Note: the PDK is modified. The flow below ran on IHP SG13G2 with a modified .lib file, in which the cells' delays, pin capacitances and power were randomly rescaled. The results are therefore not those of the original IHP SG13G2. The other PDK files (.lef, .gds, wire RC) are unchanged.

==> config.mk <==
export PLATFORM = ihp-sg13g2
export DESIGN_NAME = byte_serial_comp_flat
export DESIGN_NICKNAME = d
export VERILOG_FILES = /design/src/rtl/byte_serial_comp_if.sv /design/src/rtl/byte_serial_comp.sv /design/src/flat_wrapper.sv
export SDC_FILE = /design/constraint.sdc
export NUM_CORES = 1
export LEC_CHECK = 0
export BUFFER_PORTS_ARGS = -buffer_cell sg13g2_buf_2
export CAP_MARGIN = 10
export CORE_AREA = 24 24 87 90
export CTS_CLUSTER_DIAMETER = 120
export DETAILED_ROUTE_END_ITERATION = 10
export DIE_AREA = 0 0 111 114
export GPL_TIMING_DRIVEN = 0
export LIB_FILES = /design/modified/sg13g2_stdcell_typ_1p20V_25C.lib
export SLEW_MARGIN = 40
export SYNTH_ARGS = -nofsm -noshare
export SYNTH_HDL_FRONTEND = slang
export SYNTH_SLANG_ARGS = --single-unit
export TNS_END_PERCENT = 30
==> constraint.sdc <==
create_clock -name clk -period 0.8 [get_ports clk]
set_input_delay 0.04 -clock clk [delete_from_list [all_inputs] [get_ports clk]]
set_output_delay 0.04 -clock clk [all_outputs]
set_load 0.03 [all_outputs]
==> src/rtl/byte_serial_comp_if.sv <==
// Handshake and operand bus for the byte-serial magnitude comparator.
// A byte pair moves on a rising clk edge only when in_valid and in_ready are both high.
interface byte_serial_comp_if;
  logic       start;
  logic       in_valid;
  logic       in_ready;
  logic [7:0] A;
  logic [7:0] B;
  logic       EQ;
  logic       GT;
  logic       LT;
  logic       done;
  logic       busy;

  modport master (
    output start, in_valid, A, B,
    input  in_ready, EQ, GT, LT, done, busy
  );

  modport slave (
    input  start, in_valid, A, B,
    output in_ready, EQ, GT, LT, done, busy
  );
endinterface

==> src/rtl/byte_serial_comp.sv <==
// Byte-serial unsigned comparator: folds NBYTES byte pairs, MSB first, into an
// EQ/GT cascade and publishes one registered EQ/GT/LT result per comparison.
module byte_serial_comp #(
  parameter int NBYTES = 4
) (
  input  logic                 clk,
  input  logic                 reset,
  byte_serial_comp_if.slave    bus,
  output logic [1:0]           dbg_state
);

  localparam int CW = $clog2(NBYTES);
  localparam logic [CW-1:0] LAST = CW'(NBYTES - 1);

  typedef enum logic [1:0] {
    IDLE = 2'd0,
    RUN  = 2'd1,
    DONE = 2'd2
  } state_t;

  state_t        state;
  logic [CW-1:0] cnt;
  logic          eq_r;
  logic          gt_r;
  logic          eq_n;
  logic          gt_n;
  logic          beat;

  // Cascade slice: once a higher byte differs, eq_r is 0 and lower bytes are inert.
  always_comb begin
    eq_n = eq_r & (bus.A == bus.B);
    gt_n = gt_r | (eq_r & (bus.A > bus.B));
  end

  assign beat      = bus.in_valid & bus.in_ready;
  assign dbg_state = state;

  always_ff @(posedge clk) begin
    if (reset) begin
      state        <= IDLE;
      cnt          <= '0;
      eq_r         <= 1'b1;
      gt_r         <= 1'b0;
      bus.EQ       <= 1'b0;
      bus.GT       <= 1'b0;
      bus.LT       <= 1'b0;
      bus.done     <= 1'b0;
      bus.busy     <= 1'b0;
      bus.in_ready <= 1'b0;
    end else begin
      bus.done <= 1'b0;
      case (state)
        IDLE, DONE: begin
          if (bus.start) begin
            state        <= RUN;
            cnt          <= '0;
            eq_r         <= 1'b1;
            gt_r         <= 1'b0;
            bus.in_ready <= 1'b1;
            bus.busy     <= 1'b1;
          end else begin
            state <= IDLE;
          end
        end
        RUN: begin
          if (beat) begin
            eq_r <= eq_n;
            gt_r <= gt_n;
            if (cnt == LAST) begin
              // Final byte goes straight into the result; cnt stays put.
              state        <= DONE;
              bus.EQ       <= eq_n;
              bus.GT       <= gt_n;
              bus.LT       <= ~eq_n & ~gt_n;
              bus.done     <= 1'b1;
              bus.in_ready <= 1'b0;
              bus.busy     <= 1'b0;
            end else begin
              cnt <= cnt + 1'b1;
            end
          end
        end
        default: begin
          state        <= IDLE;
          bus.in_ready <= 1'b0;
          bus.busy     <= 1'b0;
        end
      endcase
    end
  end

endmodule

==> src/flat_wrapper.sv <==
// flat-port wrapper written by rule: the top's interface ports become plain ports
module byte_serial_comp_flat 
#(
  parameter int NBYTES = 4
)
  (clk, reset, dbg_state, bus_start, bus_in_valid, bus_A, bus_B, bus_in_ready, bus_EQ, bus_GT, bus_LT, bus_done, bus_busy);
  byte_serial_comp_if bus_i ();
  input  logic clk;
  input  logic reset;
  output logic [1:0] dbg_state;
  input wire logic [$bits(bus_i.start)-1:0] bus_start;
  input wire logic [$bits(bus_i.in_valid)-1:0] bus_in_valid;
  input wire logic [$bits(bus_i.A)-1:0] bus_A;
  input wire logic [$bits(bus_i.B)-1:0] bus_B;
  output wire logic [$bits(bus_i.in_ready)-1:0] bus_in_ready;
  output wire logic [$bits(bus_i.EQ)-1:0] bus_EQ;
  output wire logic [$bits(bus_i.GT)-1:0] bus_GT;
  output wire logic [$bits(bus_i.LT)-1:0] bus_LT;
  output wire logic [$bits(bus_i.done)-1:0] bus_done;
  output wire logic [$bits(bus_i.busy)-1:0] bus_busy;
  assign bus_i.start = bus_start;
  assign bus_i.in_valid = bus_in_valid;
  assign bus_i.A = bus_A;
  assign bus_i.B = bus_B;
  assign bus_in_ready = bus_i.in_ready;
  assign bus_EQ = bus_i.EQ;
  assign bus_GT = bus_i.GT;
  assign bus_LT = bus_i.LT;
  assign bus_done = bus_i.done;
  assign bus_busy = bus_i.busy;
  byte_serial_comp #(.NBYTES(NBYTES)) u_core (.clk(clk), .reset(reset), .bus(bus_i), .dbg_state(dbg_state));
endmodule
==> ihp-sg13g2_excerpts/config.mk <==
# From ihp-sg13g2/config.mk (excerpt)
# The design's config.mk overrides what is set with ?=.
export DONT_USE_CELLS += \
sg13g2_lgcp_1 \
sg13g2_sighold \
sg13g2_slgcp_1 \
sg13g2_dfrbp_2
export MIN_ROUTING_LAYER    ?= Metal2
export MAX_ROUTING_LAYER    ?= Metal5
==> ihp-sg13g2_excerpts/tech.lef <==
# From ihp-sg13g2/lef/sg13g2_tech.lef (excerpt)
LAYER Metal1
  TYPE ROUTING ;
  DIRECTION HORIZONTAL ;
  PITCH 0.42 ;
  WIDTH 0.16 ;
END Metal1
LAYER Metal2
  TYPE ROUTING ;
  DIRECTION VERTICAL ;
  PITCH 0.48 ;
  WIDTH 0.20 ;
END Metal2
LAYER Metal3
  TYPE ROUTING ;
  DIRECTION HORIZONTAL ;
  PITCH 0.42 ;
  WIDTH 0.20 ;
END Metal3
LAYER Metal4
  TYPE ROUTING ;
  DIRECTION VERTICAL ;
  PITCH 0.48 ;
  WIDTH 0.20 ;
END Metal4
LAYER Metal5
  TYPE ROUTING ;
  DIRECTION HORIZONTAL ;
  PITCH 0.42 ;
  WIDTH 0.20 ;
END Metal5
# From ihp-sg13g2/lef/sg13g2_stdcell.lef (excerpt)
SITE CoreSite
  CLASS CORE ;
  SIZE 0.48 BY 3.78 ;
END CoreSite
==> ihp-sg13g2_excerpts/setRC.tcl <==
# From ihp-sg13g2/setRC.tcl (excerpt)
# Resistance in kohm and capacitance in pF, per um of wire. Final timing uses extracted values instead.
set_layer_rc -layer Metal2 -resistance 2.53519E-03 -capacitance 1.69121E-04
set_layer_rc -layer Metal3 -resistance 1.54329E-03 -capacitance 1.82832E-04
set_layer_rc -layer Metal4 -resistance 6.31424E-04 -capacitance 1.66454E-04
set_layer_rc -layer Metal5 -resistance 6.84051E-04 -capacitance 8.57431E-05
set_wire_rc -signal -resistance 2.07259E-03 -capacitance 1.73072E-04
set_wire_rc -clock -resistance 2.48603E-03 -capacitance 1.44812E-04
==> ihp-sg13g2_excerpts/modified/cells.lib <==
/* modified .lib: these are not the original PDK's values */
/* An excerpt, not the whole library; the values are the modified ones that the flow read. It holds,
   for a selection of cell families, the type with the most total area after synthesis. It also
   covers part of the worst setup path after layout. Some of that path's arcs have their delay
   table, with only the index points near the path's slews and loads. Of an arc's conditions, only
   those that set its delay on the path are kept. The other tables are samples, cut to their first
   index points. Other cells, attributes and tables are omitted. */
/* /design/modified/sg13g2_stdcell_typ_1p20V_25C.lib (modified) */
library (sg13g2_stdcell_typ_1p20V_25C) {
  delay_model : table_lookup;
  capacitive_load_unit (1,pf);
  leakage_power_unit : "1pW";
  time_unit : "1ns";
  voltage_unit : "1V";
  input_threshold_pct_fall : 50;
  input_threshold_pct_rise : 50;
  nom_voltage : 1.2;
  output_threshold_pct_fall : 50;
  output_threshold_pct_rise : 50;
  slew_lower_threshold_pct_fall : 20;
  slew_lower_threshold_pct_rise : 20;
  slew_upper_threshold_pct_fall : 80;
  slew_upper_threshold_pct_rise : 80;
  power_lut_template (POWER_7x7ds1) {
    variable_1 : input_transition_time;
    variable_2 : total_output_net_capacitance;
  }
  lu_table_template (TIMING_DELAY_7x7ds1) {
    variable_1 : input_net_transition;
    variable_2 : total_output_net_capacitance;
  }
  power_lut_template (passive_POWER_7x1ds1) {
    variable_1 : input_transition_time;
  }
  cell (sg13g2_a21o_1) {
    area : 12.7008;
    pin (X) {
      direction : "output";
      function : "((A1*A2)+B1)";
      timing () {
        related_pin : "B1";
        timing_sense : positive_unate;
        timing_type : combinational;
        when : "(A1 * !A2)";
        cell_rise (TIMING_DELAY_7x7ds1) {
          index_1 ("0.0186, 0.0966");
          index_2 ("0.001, 0.0234");
          values ( \
            "0.0317363, 0.0715092", \
            "0.0521692, 0.0928782" \
          );
        }
      }
    }
    pin (A1) {
      direction : "input";
      capacitance : 0.00307087;
    }
    pin (A2) {
      direction : "input";
      capacitance : 0.00317229;
    }
    pin (B1) {
      direction : "input";
      capacitance : 0.00297374;
    }
  }
  cell (sg13g2_a21oi_1) {
    area : 9.072;
    cell_leakage_power : 91.5816;
    pin (Y) {
      direction : "output";
      function : "!((A1*A2)+B1)";
      timing () {
        related_pin : "A2";
        timing_sense : negative_unate;
        timing_type : combinational;
        cell_rise (TIMING_DELAY_7x7ds1) {
          index_1 ("0.0186, 0.0966");
          index_2 ("0.001, 0.0234");
          values ( \
            "0.0329673, 0.111871", \
            "0.0498747, 0.131782" \
          );
        }
      }
      internal_power () {
        related_pin : "B1";
        rise_power (POWER_7x7ds1) {
          index_1 ("0.0186, 0.0966");
          index_2 ("0.001, 0.0234");
          values ( \
            "0.00187406, 0.00224798", \
            "0.00182439, 0.00204001" \
          );
        }
      }
    }
    pin (A1) {
      direction : "input";
      capacitance : 0.00340573;
    }
    pin (A2) {
      direction : "input";
      capacitance : 0.00344592;
    }
    pin (B1) {
      direction : "input";
      capacitance : 0.00325247;
    }
  }
  cell (sg13g2_buf_4) {
    area : 14.5152;
    cell_leakage_power : 296.872;
    pin (X) {
      direction : "output";
      function : "A";
      timing () {
        related_pin : "A";
        timing_sense : positive_unate;
        timing_type : combinational;
        cell_rise (TIMING_DELAY_7x7ds1) {
          index_1 ("0.0186, 0.0966");
          index_2 ("0.001, 0.0936, 0.156");
          values ( \
            "0.0602333, 0.124501, 0.16192", \
            "0.0956777, 0.160951, 0.198175" \
          );
        }
      }
    }
    pin (A) {
      direction : "input";
      capacitance : 0.00366513;
    }
  }
  cell (sg13g2_dfrbpq_1) {
    area : 48.9888;
    cell_leakage_power : 816.826;
    pin (Q) {
      direction : "output";
      function : "IQ";
      timing () {
        related_pin : "CLK";
        timing_sense : non_unate;
        timing_type : rising_edge;
        cell_fall (TIMING_DELAY_7x7ds1) {
          index_1 ("0.0186, 0.0966, 0.174");
          index_2 ("0.001, 0.0234");
          values ( \
            "0.092571, 0.125471", \
            "0.115136, 0.148112", \
            "0.130306, 0.163264" \
          );
        }
      }
    }
    pin (CLK) {
      direction : "input";
      capacitance : 0.00274198;
      internal_power () {
        rise_power (passive_POWER_7x1ds1) {
          index_1 ("0.0186, 0.0966, 0.174");
          values ( \
            "0.00905838, 0.00874161, 0.00876326" \
          );
        }
      }
    }
    pin (D) {
      direction : "input";
      capacitance : 0.00140542;
    }
    pin (RESET_B) {
      direction : "input";
      capacitance : 0.00503579;
    }
    ff (IQ,IQN) {
      clear : "RESET_B'";
      clocked_on : "CLK";
      next_state : "D";
    }
  }
  cell (sg13g2_inv_1) {
    area : 5.4432;
    cell_leakage_power : 59.853;
    pin (Y) {
      direction : "output";
      function : "!(A)";
      timing () {
        related_pin : "A";
        timing_sense : negative_unate;
        timing_type : combinational;
        cell_rise (TIMING_DELAY_7x7ds1) {
          index_1 ("0.0186, 0.0966");
          index_2 ("0.001, 0.0234, 0.039");
          values ( \
            "0.0131614, 0.054334, 0.0820077", \
            "0.0254934, 0.0815226, 0.110299" \
          );
        }
      }
    }
    pin (A) {
      direction : "input";
      capacitance : 0.0030395;
    }
  }
  cell (sg13g2_mux2_1) {
    area : 18.144;
    cell_leakage_power : 320.241;
    pin (X) {
      direction : "output";
      function : "(!S*A0)+(S*A1)";
      timing () {
        related_pin : "A0";
        timing_sense : positive_unate;
        timing_type : combinational;
        cell_rise (TIMING_DELAY_7x7ds1) {
          index_1 ("0.0186, 0.0966, 0.174");
          index_2 ("0.001, 0.0234, 0.039");
          values ( \
            "0.0419918, 0.0795274, 0.103121", \
            "0.0608677, 0.0985802, 0.122225", \
            "0.0737127, 0.1119, 0.135621" \
          );
        }
      }
    }
    pin (A0) {
      direction : "input";
      capacitance : 0.00305861;
    }
    pin (A1) {
      direction : "input";
      capacitance : 0.00317307;
    }
    pin (S) {
      direction : "input";
      capacitance : 0.00555534;
    }
  }
  cell (sg13g2_nand2b_1) {
    area : 9.072;
    cell_leakage_power : 171.062;
    pin (Y) {
      direction : "output";
      function : "!(!A_N*B)";
    }
    pin (A_N) {
      direction : "input";
      capacitance : 0.00237671;
    }
    pin (B) {
      direction : "input";
      capacitance : 0.00320689;
    }
  }
  cell (sg13g2_nand2b_2) {
    area : 14.5152;
    pin (Y) {
      direction : "output";
      function : "!(!A_N*B)";
      timing () {
        related_pin : "A_N";
        timing_sense : positive_unate;
        timing_type : combinational;
        cell_fall (TIMING_DELAY_7x7ds1) {
          index_1 ("0.0186, 0.0966");
          index_2 ("0.001, 0.0468, 0.078");
          values ( \
            "0.049686, 0.111057, 0.150435", \
            "0.0722083, 0.133712, 0.17314" \
          );
        }
      }
    }
    pin (A_N) {
      direction : "input";
      capacitance : 0.00233166;
    }
    pin (B) {
      direction : "input";
      capacitance : 0.0059526;
    }
  }
  cell (sg13g2_nand3b_1) {
    area : 12.7008;
    pin (Y) {
      direction : "output";
      function : "!(!A_N*B*C)";
      timing () {
        related_pin : "C";
        timing_sense : negative_unate;
        timing_type : combinational;
        cell_fall (TIMING_DELAY_7x7ds1) {
          index_1 ("0.0186, 0.0966, 0.174, 0.3294");
          index_2 ("0.001, 0.0234");
          values ( \
            "0.0355385, 0.115823", \
            "0.0502808, 0.133901", \
            "0.0601387, 0.149287", \
            "0.0738987, 0.175746" \
          );
        }
      }
    }
    pin (A_N) {
      direction : "input";
      capacitance : 0.00235591;
    }
    pin (B) {
      direction : "input";
      capacitance : 0.00315148;
    }
    pin (C) {
      direction : "input";
      capacitance : 0.00316923;
    }
  }
  cell (sg13g2_nor2b_1) {
    area : 9.072;
    cell_leakage_power : 122.443;
    pin (Y) {
      direction : "output";
      function : "!(A+!B_N)";
    }
    pin (A) {
      direction : "input";
      capacitance : 0.00318659;
    }
    pin (B_N) {
      direction : "input";
      capacitance : 0.00246986;
    }
  }
  cell (sg13g2_nor3_2) {
    area : 16.3296;
    pin (Y) {
      direction : "output";
      function : "!(A+B+C)";
      timing () {
        related_pin : "A";
        timing_sense : negative_unate;
        timing_type : combinational;
        cell_rise (TIMING_DELAY_7x7ds1) {
          index_1 ("0.0186, 0.0966, 0.174");
          index_2 ("0.001, 0.0468");
          values ( \
            "0.0642348, 0.252552", \
            "0.0872992, 0.277721", \
            "0.100993, 0.297719" \
          );
        }
      }
    }
    pin (A) {
      direction : "input";
      capacitance : 0.00627806;
    }
    pin (B) {
      direction : "input";
      capacitance : 0.00626946;
    }
    pin (C) {
      direction : "input";
      capacitance : 0.00607332;
    }
  }
  cell (sg13g2_o21ai_1) {
    area : 9.072;
    cell_leakage_power : 98.7792;
    pin (Y) {
      direction : "output";
      function : "!((A1+A2)*B1)";
      timing () {
        related_pin : "A1";
        timing_sense : negative_unate;
        timing_type : combinational;
        cell_rise (TIMING_DELAY_7x7ds1) {
          index_1 ("0.0186, 0.0966");
          index_2 ("0.001, 0.0234");
          values ( \
            "0.0441154, 0.147594", \
            "0.0629299, 0.168981" \
          );
        }
      }
    }
    pin (A1) {
      direction : "input";
      capacitance : 0.00269724;
    }
    pin (A2) {
      direction : "input";
      capacitance : 0.00267248;
    }
    pin (B1) {
      direction : "input";
      capacitance : 0.0025677;
    }
  }
  cell (sg13g2_or4_1) {
    area : 14.5152;
    cell_leakage_power : 136.52;
    pin (X) {
      direction : "output";
      function : "(A+B+C+D)";
      timing () {
        related_pin : "A";
        timing_sense : positive_unate;
        timing_type : combinational;
        cell_rise (TIMING_DELAY_7x7ds1) {
          index_1 ("0.0186, 0.0966, 0.174");
          index_2 ("0.001, 0.0234, 0.039");
          values ( \
            "0.0398545, 0.0809427, 0.107012", \
            "0.0652717, 0.10627, 0.132348", \
            "0.0828354, 0.124562, 0.150545" \
          );
        }
      }
    }
    pin (A) {
      direction : "input";
      capacitance : 0.00310542;
    }
    pin (B) {
      direction : "input";
      capacitance : 0.00299658;
    }
    pin (C) {
      direction : "input";
      capacitance : 0.00295727;
    }
    pin (D) {
      direction : "input";
      capacitance : 0.00285875;
    }
  }
  cell (sg13g2_tiehi) {
    area : 7.2576;
    cell_leakage_power : 44.1302;
    pin (L_HI) {
      direction : "output";
      function : "1";
    }
  }
  cell (sg13g2_xnor2_1) {
    area : 14.5152;
    cell_leakage_power : 142.18;
    pin (Y) {
      direction : "output";
      function : "!(A^B)";
      timing () {
        related_pin : "A";
        timing_sense : non_unate;
        timing_type : combinational;
        cell_rise (TIMING_DELAY_7x7ds1) {
          index_1 ("0.0186, 0.0966");
          index_2 ("0.001, 0.0234");
          values ( \
            "0.0467806, 0.160317", \
            "0.0704665, 0.187981" \
          );
        }
      }
      internal_power () {
        related_pin : "B";
        rise_power (POWER_7x7ds1) {
          index_1 ("0.0186, 0.0966, 0.174");
          index_2 ("0.001, 0.0234, 0.039");
          values ( \
            "0.00715919, 0.00712944, 0.00696702", \
            "0.00685572, 0.00699761, 0.00696313", \
            "0.00686075, 0.00701015, 0.00696066" \
          );
        }
      }
    }
    pin (A) {
      direction : "input";
      capacitance : 0.00489096;
    }
    pin (B) {
      direction : "input";
      capacitance : 0.00442683;
    }
  }
}
The following results are with the modified .lib, not the original.
# Use of the excerpt's cells after synthesis
# synth_cell_usage
cell	n	total_area_um2
dfrbpq_1	11	538.9
xnor2_1	8	116.1
a21oi_1	11	99.8
inv_1	12	65.3
o21ai_1	6	54.4
nand2b_1	5	45.4
nor2b_1	5	45.4
nor3_2	2	32.7
mux2_1	1	18.1
buf_4	1	14.5
nand2b_2	1	14.5
or4_1	1	14.5
a21o_1	1	12.7
nand3b_1	1	12.7
tiehi	1	7.3
types not in the excerpt (13)	25	254.0
total	92	1346.2

# Slew, load and delay along the final worst setup path
# With extracted wires. A load is pins plus wire; the timer also models wire resistance, so a delay can differ from the table's value at that load.
# layout_launch
path_type	flip-flop to flip-flop
launch_clock_arrival_ns	0.1347
# layout_arcs
cell	arc	edges	input_wire_delay_ns	input_transition_ns	load_cap_pF	arc_delay_ns
dfrbpq_1	CLK -> Q	rise -> fall	0.0000	0.0527	0.0068	0.1110
nand2b_2	A_N -> Y	fall -> fall	0.0001	0.0181	0.0311	0.0895
nor3_2	A -> Y	fall -> rise	0.0005	0.0621	0.0236	0.1705
nand3b_1	C -> Y	rise -> fall	0.0002	0.1661	0.0054	0.0765
a21oi_1	A2 -> Y	fall -> rise	0.0000	0.0468	0.0039	0.0495
a21o_1	B1 -> X	rise -> rise	0.0000	0.0432	0.0032	0.0421
# layout_capture
t_arrival_ns	0.6748
t_required_ns	0.8686
path_slack_ns	0.1938

The following results are with the modified .lib, not the original.
==> run_results.csv <==
group,metric,value,unit
run_status,outcome,"finished, final reports clean",
clock_network,cts_tree,"built",
die,die_area,12700,µm²
sta,setup_tns,0,ns
global_routing,grt_max_degree,9,
yosys,ys_seq_elements,11,
yosys,netlist_area,1350,µm²
global_routing,grt_pass1_vias,728,
power,cellLeakagePower,0.109,µW
clock_network,clock-sinks,11,
detailed_routing,route.vias.total,735,
detailed_routing,drtPass1Iterations,4,
sta,rsz0062_at_grt,"no",
min_path,whs_path_depth,3,
setup_path,cp.required,0.87,ns
setup_path,startpoint,"u_core.dbg_state[1]",
yosys,yosysWarnings,1,
yosys,synth_area_per_cell,14.6,µm²
power,power_density,558,nW/µm²
yosys,yosysTopAreaCell,"dfrbpq_1",
detailed_routing,routed_wl,2.69,mm
die,die_h,114,µm
detailed_routing,drc,0,
min_path,hold_path.class,"in -> reg",
clock_network,insertion_delay,0.13,ns
final_layout,final_cell_area,1710,µm²
detailed_routing,drt_iter0_drc,32,
sta,drv_fanout,0,
setup_path,startpoint_type,"flip-flop",
yosys,synth_cells,92,
final_layout,layout.nets,155,
sta,fmax,1650,MHz
placement,dpl.hpwl,2.34,mm
flow_run,cap_violations,0,
setup_path,rr_worst_depth,5,
sta,slew_viol_final,0,
global_routing,groute.usage.overall,3.00,%
setup_path,critical_path_class,"reg -> reg",
power,total_power,955,µW
final_layout,syn2layout_area_growth,27.1,%
setup_path,reg2reg_to,"u_core.bus.LT",
setup_path,end_kind,"flip-flop",
die,core-area,3800,µm²
die,io_pins,28,
detailed_routing,ant_nets,0,
min_path,hp-start,"bus_start",
min_path,holdPathEnd,"u_core.dbg_state[0]",
setup_path,rrSetupSlack,0.19,ns
die,n_tap_cell,0,
final_layout,drive_above_1_share,26.9,%
placement,dpl-instance-area,1660,µm²
clock_network,cts.clk_slew.worst_paths,0.05,ns
die,core.rowCount,16,
power,switching_share,21.8,%
clock_network,postCtsResizedCells,0,
power,pwr-share-clk,18.6,%
clock_network,cts_buffer_depth,2,
sta,setup_viol,0,
sta,relSlewSlack,93.4,%
sta,clock_skew,0.00165,ns
setup_path,crit_fanout,6,
final_layout,n_antenna_cell,0,
yosys,ys_seq_area_share,40.0,%
power,power_frac_comb,16.6,%
yosys,synthTopCellsByArea,"dfrbpq_1, xnor2_1, a21oi_1, inv_1, o21ai_1",
die,initial_core_util,35.4,%
yosys,yosysUniqueCellTypes,28,
placement,numPortBuffers,26,
detailed_routing,wl_per_cell,20.1,µm
power,p_seq_share,64.7,%
die,die_x,111,µm
global_routing,antenna_found_initial,0,
power,ir_worst_vdd,2440,µV
setup_path,crit_arrival,0.67,ns
power,p_int,746,µW
global_routing,grt_pass1_wl,4.16,mm
setup_path,worstReg2RegStart,"u_core.dbg_state[1]",
power,switching_power,208,µW
clock_network,clock_tree.root_cell,"buf_2",
detailed_routing,drt-vias-per-instance,5.49,
clock_network,cts_buffers,3,
clock_network,cts.htree.levels,1,
sta,worst_slew_pin_slew,0.166,ns
global_routing,grt-ovfl-total,0,
sta,hold_viol,0,
sta,min_period,0.606,ns
sta,finalCritPeriodShare,75.8,%
yosys,synth_top_area_share,40.0,%
placement,gp_congestion,0.513,
what timing repair did:
item	CTS	global route
hold endpoints to repair	0	1
setup buffers	0	0
hold buffers	0	1
per-layer routing:
| metal | part of all wire [%] | vias to the layer above | GRT usage (%) | wire (µm) |
|---|---|---|---|---|
| Metal5 | 0 | - | 0 | 0 |
| Metal2 | 54 | 321 | 7.75 | 1450 |
| Metal3 | 43 | 19 | 4.66 | 1150 |
| Metal1 | - | 395 | - | - |
| Metal4 | 3.1 | 0 | 0 | 84 |
power by group through the flow:
stage / combinational, µW / clock, µW / sequential, µW
finish: 159 / 178 / 618
global route: 177 / 210 / 617
CTS: 156 / 187 / 618
detailed placement: 156 / 0 / 628
global placement: 151 / 0 / 627
floorplan: 84.1 / 0 / 634
Yosys cell counts:
| cell type | number |
|---|---|
| buf_4 | 1 |
| nand4_1 | 3 |
| nand2_1 | 3 |
| or4_1 | 1 |
| nand3_1 | 1 |
| or2_2 | 1 |
| mux2_1 | 1 |
| nor2_1 | 5 |
| a21o_1 | 1 |
| nor4_1 | 2 |
| nand2_2 | 1 |
| buf_1 | 1 |
| nor3_1 | 2 |
| nand3b_1 | 1 |
| tiehi | 1 |
| nand2b_2 | 1 |
| nor3_2 | 2 |
| a221oi_1 | 3 |
| o21ai_1 | 6 |
| nand2b_1 | 5 |
| nor2b_1 | 5 |
| dfrbpq_1 | 11 |
| or2_1 | 1 |
| nor4_2 | 1 |
| a22oi_1 | 1 |
| xnor2_1 | 8 |
| a21oi_1 | 11 |
| inv_1 | 12 |
cells by family (layout without fill, tap and decap cells):
logic type,Yosys count,after routing,synth area share [%]
and+or+nand+nor,35,35,26.6
AOI/OAI and AO/OA,22,22,16.4
buffers and inverters,14,46,6.47
DFF,11,11,40.0
xor gates and xnor gates,8,8,8.63
other,1,11,0.539
muxes,1,1,1.35
layout make-up:
cell class	instances	area, µm²
Timing Repair Buffer	28	259
Tie cell	11	79.8
Sequential cell	11	539
Clock buffer	3	27.2
Buffer	2	21.8
Fill cell	252	2090
Clock inverter	1	5.44
Multi-Input combinational cell	66	713
Inverter	12	65.3
metrics by stage:
step                      setup WS (ns)  hold slack [ns]  util, %  instances
after global placement            0.169            0.167     43.5        128
after global routing              0.138           0.0310     45.0        134
after floorplan                   0.207            0.111        -        102
final                             0.194           0.0423     45.0        134
after detailed placement          0.158            0.147     43.7        129
after CTS                         0.196          0.00157     44.6        133
cells in the final DEF, fill, tap and decap left out, types with 2 or more instances in the layout:
master    netlist  routed
o21ai_1         6       6
nor3_1          2       2
inv_1          12      13
nor2_1          5       5
nand2_1         3       3
dfrbpq_1       11      11
buf_1           1       2
nor2b_1         5       5
a21oi_1        11      11
nand4_1         3       3
nor3_2          2       2
nand2b_1        5       5
a221oi_1        3       3
buf_2           0      29
xnor2_1         8       8
nor4_1          2       2
tiehi           1      11
worst max-delay path by stage:
stage | endpoint | slack (ns) | cells after the start
global placement | u_core.bus.LT | 0.17 | 6
finish | u_core.bus.LT | 0.19 | 5
global route | u_core.bus.LT | 0.14 | 5
CTS | u_core.bus.LT | 0.20 | 5
detailed placement | u_core.bus.LT | 0.16 | 6
floorplan | u_core.bus.LT | 0.21 | 5
worst max-delay path, cell delays in order (launching register included):
cell and delay [ns]:
dfrbpq_1 0.11, nand2b_2 0.09, nor3_2 0.17, nand3b_1 0.08
a21oi_1 0.05, a21o_1 0.04
Power figures use the tool's default switching activity.
